$ cat src/rtl/bp_pkg.sv
// Branch prediction shared definitions.
// Provides the counter reset value, the PC bit where the table index starts,
// the default index type and a helper that extracts the index from a PC.
package bp_pkg;

    localparam int unsigned BHT_INDEX_BITS = 6;
    localparam int unsigned BHT_PC_WIDTH   = 32;
    localparam int unsigned COUNTER_RESET  = 1;  // weakly not-taken
    localparam int unsigned BHT_INDEX_LSB  = 2;  // instructions are word aligned

    typedef logic [BHT_INDEX_BITS-1:0] bht_index_t;

    // Index = pc[BHT_INDEX_BITS+1:2]; upper PC bits alias onto the same entry.
    function automatic bht_index_t bht_index(input logic [BHT_PC_WIDTH-1:0] pc);
        return bht_index_t'(pc >> BHT_INDEX_LSB);
    endfunction

endpackage

$ cat src/rtl/branch_history_table_sat_counter.sv
// Saturating up/down counter primitive.
// Ports:
//   clk          - clock, rising edge
//   reset        - asynchronous, active-high; loads RESET_VALUE
//   i_count_up   - step up by one, holding at all-ones
//   i_count_down - step down by one, holding at zero
//   o_value      - current counter value
// Simultaneous up and down leaves the value unchanged.
module branch_history_table_sat_counter #(
    parameter int unsigned WIDTH       = 2,
    parameter int unsigned RESET_VALUE = 1
) (
    input  logic             clk,
    input  logic             reset,
    input  logic             i_count_up,
    input  logic             i_count_down,
    output logic [WIDTH-1:0] o_value
);

    localparam logic [WIDTH-1:0] MaxValue   = '1;
    localparam logic [WIDTH-1:0] ResetValue = WIDTH'(RESET_VALUE);

    logic [WIDTH-1:0] r_value;
    logic [WIDTH-1:0] w_value_d;

    always_comb begin
        w_value_d = r_value;
        if (i_count_up && !i_count_down && (r_value != MaxValue)) begin
            w_value_d = r_value + 1'b1;
        end else if (i_count_down && !i_count_up && (r_value != '0)) begin
            w_value_d = r_value - 1'b1;
        end
    end

    always_ff @(posedge clk or posedge reset) begin
        if (reset) begin
            r_value <= ResetValue;
        end else begin
            r_value <= w_value_d;
        end
    end

    assign o_value = r_value;

endmodule

$ cat src/rtl/branch_history_table.sv
// Branch history table: 2^INDEX_BITS saturating direction counters.
// Ports:
//   clk, reset             - clock (rising edge), asynchronous active-high reset
//   i_predict_valid/pc     - fetch lookup request
//   i_stall                - freezes the prediction output registers
//   o_predict_taken/ready  - registered prediction for the last accepted lookup
//   i_update_valid/pc      - resolved branch from execute
//   i_update_taken         - actual outcome, trains the entry
//   i_update_predicted     - prediction that was used for the branch
//   o_mispredict           - registered pulse on a mispredicted update
//   o_mispredict_count     - saturating mispredict statistic
module branch_history_table
    import bp_pkg::*;
#(
    parameter int unsigned INDEX_BITS    = 6,
    parameter int unsigned COUNTER_WIDTH = 2,
    parameter int unsigned XLEN          = 32,
    parameter int unsigned STAT_WIDTH    = 16
) (
    input  logic                  clk,
    input  logic                  reset,
    input  logic                  i_predict_valid,
    input  logic [XLEN-1:0]       i_predict_pc,
    input  logic                  i_stall,
    output logic                  o_predict_taken,
    output logic                  o_predict_ready,
    input  logic                  i_update_valid,
    input  logic [XLEN-1:0]       i_update_pc,
    input  logic                  i_update_taken,
    input  logic                  i_update_predicted,
    output logic                  o_mispredict,
    output logic [STAT_WIDTH-1:0] o_mispredict_count
);

    localparam int unsigned NumEntries = 1 << INDEX_BITS;

    logic [INDEX_BITS-1:0]    w_pred_idx;
    logic [INDEX_BITS-1:0]    w_upd_idx;
    logic [NumEntries-1:0]    w_write_en;
    logic [COUNTER_WIDTH-1:0] w_counter [NumEntries];
    logic [COUNTER_WIDTH-1:0] w_read_value;
    logic [COUNTER_WIDTH-1:0] w_fwd_value;
    logic                     w_mispredict_now;
    logic                     w_unused;

    logic                  r_predict_taken;
    logic                  r_predict_ready;
    logic                  r_mispredict;
    logic [STAT_WIDTH-1:0] r_mispredict_count;

    // Only the index bits of each PC matter; the rest are deliberately dropped.
    assign w_unused = ^{i_predict_pc, i_update_pc};

    generate
        if (INDEX_BITS == BHT_INDEX_BITS && XLEN == BHT_PC_WIDTH) begin : g_pkg_index
            assign w_pred_idx = bht_index(i_predict_pc);
            assign w_upd_idx  = bht_index(i_update_pc);
        end else begin : g_param_index
            assign w_pred_idx = i_predict_pc[BHT_INDEX_LSB +: INDEX_BITS];
            assign w_upd_idx  = i_update_pc[BHT_INDEX_LSB +: INDEX_BITS];
        end
    endgenerate

    always_comb begin
        w_write_en = '0;
        if (i_update_valid) begin
            w_write_en[w_upd_idx] = 1'b1;
        end
    end

    generate
        for (genvar g = 0; g < NumEntries; g++) begin : g_entry
            branch_history_table_sat_counter #(
                .WIDTH       (COUNTER_WIDTH),
                .RESET_VALUE (COUNTER_RESET)
            ) u_counter (
                .clk          (clk),
                .reset        (reset),
                .i_count_up   (w_write_en[g] & i_update_taken),
                .i_count_down (w_write_en[g] & ~i_update_taken),
                .o_value      (w_counter[g])
            );
        end
    endgenerate

    assign w_read_value = w_counter[w_pred_idx];

    // A lookup that hits the entry being trained this edge sees the post-update
    // value, mirroring the counter's own saturating step.
    always_comb begin
        w_fwd_value = w_read_value;
        if (i_update_valid && (w_upd_idx == w_pred_idx)) begin
            if (i_update_taken) begin
                if (w_read_value != '1) begin
                    w_fwd_value = w_read_value + 1'b1;
                end
            end else begin
                if (w_read_value != '0) begin
                    w_fwd_value = w_read_value - 1'b1;
                end
            end
        end
    end

    assign w_mispredict_now = i_update_valid & (i_update_taken ^ i_update_predicted);

    always_ff @(posedge clk or posedge reset) begin
        if (reset) begin
            r_predict_taken    <= 1'b0;
            r_predict_ready    <= 1'b0;
            r_mispredict       <= 1'b0;
            r_mispredict_count <= '0;
        end else begin
            if (!i_stall) begin
                r_predict_ready <= i_predict_valid;
                r_predict_taken <= i_predict_valid & w_fwd_value[COUNTER_WIDTH-1];
            end
            // Statistics are independent of fetch stalls.
            r_mispredict <= w_mispredict_now;
            if (w_mispredict_now && (r_mispredict_count != '1)) begin
                r_mispredict_count <= r_mispredict_count + 1'b1;
            end
        end
    end

    assign o_predict_taken    = r_predict_taken;
    assign o_predict_ready    = r_predict_ready;
    assign o_mispredict       = r_mispredict;
    assign o_mispredict_count = r_mispredict_count;

endmodule
$ cat config.mk
export PLATFORM = ihp-sg13g2
export DESIGN_NAME = branch_history_table
export DESIGN_NICKNAME = d
export VERILOG_FILES = /design/src/rtl/bp_pkg.sv /design/src/rtl/branch_history_table_sat_counter.sv /design/src/rtl/branch_history_table.sv
export SDC_FILE = /design/constraint.sdc
export NUM_CORES = 1
export LEC_CHECK = 0
export BUFFER_PORTS_ARGS = -buffer_cell sg13g2_buf_2
export CORE_ASPECT_RATIO = 1.75
export CORE_MARGIN = 25
export CORE_UTILIZATION = 55
export DETAILED_ROUTE_END_ITERATION = 10
export MAX_ROUTING_LAYER = Metal4
export PLACE_DENSITY_LB_ADDON = 0.08
export REMOVE_ABC_BUFFERS = 1
export SETUP_SLACK_MARGIN = 0.3
export SKIP_LAST_GASP = 1
export SYNTH_ARGS = -nofsm -noshare
export SYNTH_HDL_FRONTEND = slang
export SYNTH_SLANG_ARGS = --single-unit
$ cat constraint.sdc
create_clock -name clk -period 3.4 [get_ports clk]
set_clock_uncertainty 0.1 [all_clocks]
set_input_delay 0.34 -clock clk [delete_from_list [all_inputs] [get_ports clk]]
set_output_delay 0.34 -clock clk [all_outputs]
set_load 0.01 [all_outputs]
==> impl_metrics.toml <==
[routing]
top_layer_used = "Metal4"
detail-route-antenna-nets = 0
wl_metal4_microns = 1120
wirelength_microns = 30400
remaining_drc_errors = 0
vias = 7390
drt_iter0_drc = 516
wl_metal2_microns = 17100
wl_per_cell_microns = 27.5
dr.pass1.iters = 4
vias_per_cell = 6.68
wl_metal3_microns = 12200

[layout]
antenna_cells = 0
final_cells = 1106
syn_to_final_growth_pct = 10.6
final_common_cell = "a21oi_1"
final_cell_mix = "165 x a21oi_1, 158 x o21ai_1, 147 x dfrbpq_1"
multiInputGateArea_sq_mm = 0.00764
fillCellCount = 1511
nets = 1166
drive_gt1_frac = 0.0841
regArea_sq_mm = 0.00720

[floorplan]
core_area_sq_mm = 0.0286
start_util = 0.558
rows = 59
io_pins = 90
die_area_sq_mm = 0.0492
tapCellCount = 0
die_w_microns = 179
fp.dieH_microns = 275

[clock_tree]
cts_tree = "built"
cts_root_buf = "buf_8"
cts_htree_levels = 5
clock_latency_ns = 0.37
numCtsBuffers = 49
cts_hold_buf = 0
clk_path_buf_depth = 3
cts.clk_slew.worst_paths_ns = 0.03
cts_setup_buffers = 0
numClockSinks = 147
cts_resized = 0

[pwr]
power_density_mw_per_mm2 = 291
vdd_drop_max_uv = 4710
total_power_mw = 5.13
cellLeakagePower_nw = 780

[job]
maxCapViolCount = 0

[critical_path]
critPathLaunchType = "primary input"
path_buf_inv = 2
worstPathArrival_ns = 2.00
crit_family = "buffers and inverters"
required_ns = 3.56
worst_path_max_delay_cell = "buf_1"
crit_chain = "buf_2 -> buf_1 -> mux4_1 -> a21oi_1 -> nor3_1 -> nor4_1 -> nor4_1 -> o21ai_1 -> a21o_1"
crit_fanout = 8
cp-end-kind = "register"
criticalPathCategory = "in2reg"
critPathMaxStageDelay_ns = 0.35
crit_path_frequent_cell = "nor4_1"

[synthesis]
synthMuxAreaShare = 0.107
syn_area_sq_mm = 0.0159
syn_area_per_cell_sq_um = 15.6
synthSimpleGateAreaFrac = 0.160
synth_comb_area_leader = "compound AO/OA/AOI/OAI gates"
ys_ff_latch = 147
synth-xor-area-share = 0.0191
synth_compound_area_frac = 0.192
syn-instance-count = 1019
ys_warn_count = 1
synth_cell_types = 30
ys_seq_area_frac = 0.452
yosys_most_used_dff = "dfrbpq_1"

[global_route]
grt_use_total = 0.117
grt_pass1_vias = 7148
overflow = 0
grt_max_degree = 17
antenna_found_initial = 0
grt_pass1_wl_microns = 48200

[place]
gp_congestion = 0.618
port_buffers = 37
placed_cells = 1044
place_ws_ns = 1.18
dpl.hpwl_microns = 22800

[timing]
setup_tns_ns = 0
timing.final.ws_setup_ns = 1.56
whs_ns = 0.0784
fin_crit_ns = 1.84
finalSetupViolCount = 0
final_max_slew_viol_count = 0
hold_viol_final = 0
drv_fanout = 1
rsz0062_at_grt = "no"
period_share = 0.540
slew_headroom = 0.837
fmax_mhz = 544
worstMarginPinSlew_ns = 0.409

[status]
status = "finished with violations"
violations = "fanout limit"

[hold_path]
hp-class = "in2reg"
==> path summary, 6_finish.rpt <==
| kind | from | end | slack (ns) | cells past startpoint |
|---|---|---|---|---|
| max in group asynchronous | reset | g_entry[36].u_counter.o_value[1]$_DFFE_PP0P_ | 2.19 | 5 |
| max reg2reg | o_mispredict_count[2]$_DFFE_PP0P_ | o_mispredict_count[11]$_DFFE_PP0P_ | 1.69 | 8 |
| max | i_predict_pc[2] | o_predict_taken$_DFFE_PP0N_ | 1.56 | 9 |
| min reg2reg | o_mispredict_count[5]$_DFFE_PP0P_ | o_mispredict_count[5]$_DFFE_PP0P_ | 0.19 | 1 |
| min | i_stall | o_predict_ready$_DFFE_PP0N_ | 0.08 | 3 |
| min in group asynchronous | reset | g_entry[19].u_counter.o_value[1]$_DFFE_PP0P_ | 0.35 | 3 |
==> metrics by stage <==
| step | instance area [sq um] | util |
|---|---|---|
| 2_1_floorplan | 15100 | - |
| 3_3_place_gp | 16000 | 0.561 |
| 3_5_place_dp | 16000 | 0.561 |
| 4_1_cts | 17600 | 0.616 |
| 5_1_grt | 17600 | 0.616 |
| 6_report | 17600 | 0.616 |
==> registers in the layout (all words and copies together), names as in the netlist <==
name and count:
o_predict_ready 1, o_mispredict 1, o_predict_taken 1, o_mispredict_count 16, g_entry.u_counter.o_value 128
==> where the power goes <==
group          switching [mW]  internal (mW)
combinational           0.202          0.218
sequential              0.147           2.53
clock                   0.623           1.41
total                   0.972           4.16
==> synthesized netlist by cell type (3+ instances only) <==
cell	instances	area (sq um)
a21oi_1	165	1500
o21ai_1	158	1430
dfrbpq_1	147	7200
nor2_1	91	660
nand2_1	78	566
buf_1	73	530
nand3_1	63	572
inv_1	52	283
mux4_1	32	1220
nand2b_1	28	254
mux2_1	27	490
or2_1	19	172
xnor2_1	14	203
nor2b_1	12	109
a22oi_1	10	108
buf_2	10	90.7
xor2_1	7	102
buf_4	5	72.6
nand4_1	5	54.4
and2_1	4	36.3
nor3_1	4	36.3
buf_8	3	70.8
nand2_2	3	32.7
==> logic make-up after synthesis <==
logic type / after synthesis
multiplexers: 59
buffers and inverters: 145
flip-flops: 147
XOR/XNOR: 21
AO/OA/AOI/OAI: 335
AND/OR/NAND/NOR: 312
==> final cells by class <==
class                           instances  area share
Clock buffer                           49      0.0854
Clock inverter                         13     0.00402
Inverter                               53      0.0165
Multi-Input combinational cell        727       0.433
Sequential cell                       147       0.409
Timing Repair Buffer                  117      0.0521
==> routing by layer <==
layer	vias to the layer above	GRT usage
Metal4	0	0.00216
Metal1	3840	-
Metal2	3349	0.230
Metal5	-	-
Metal3	201	0.118
==> worst register-to-register path, delay by kind of cell, from the launching register on <==
kind	cells	stage delay, ns
and+or+nand+nor	6	0.86
AOI/OAI and AO/OA	1	0.31
DFF	1	0.22
xor gates and xnor gates	1	0.09
No activity file was read; power rests on OpenSTA's default activity.
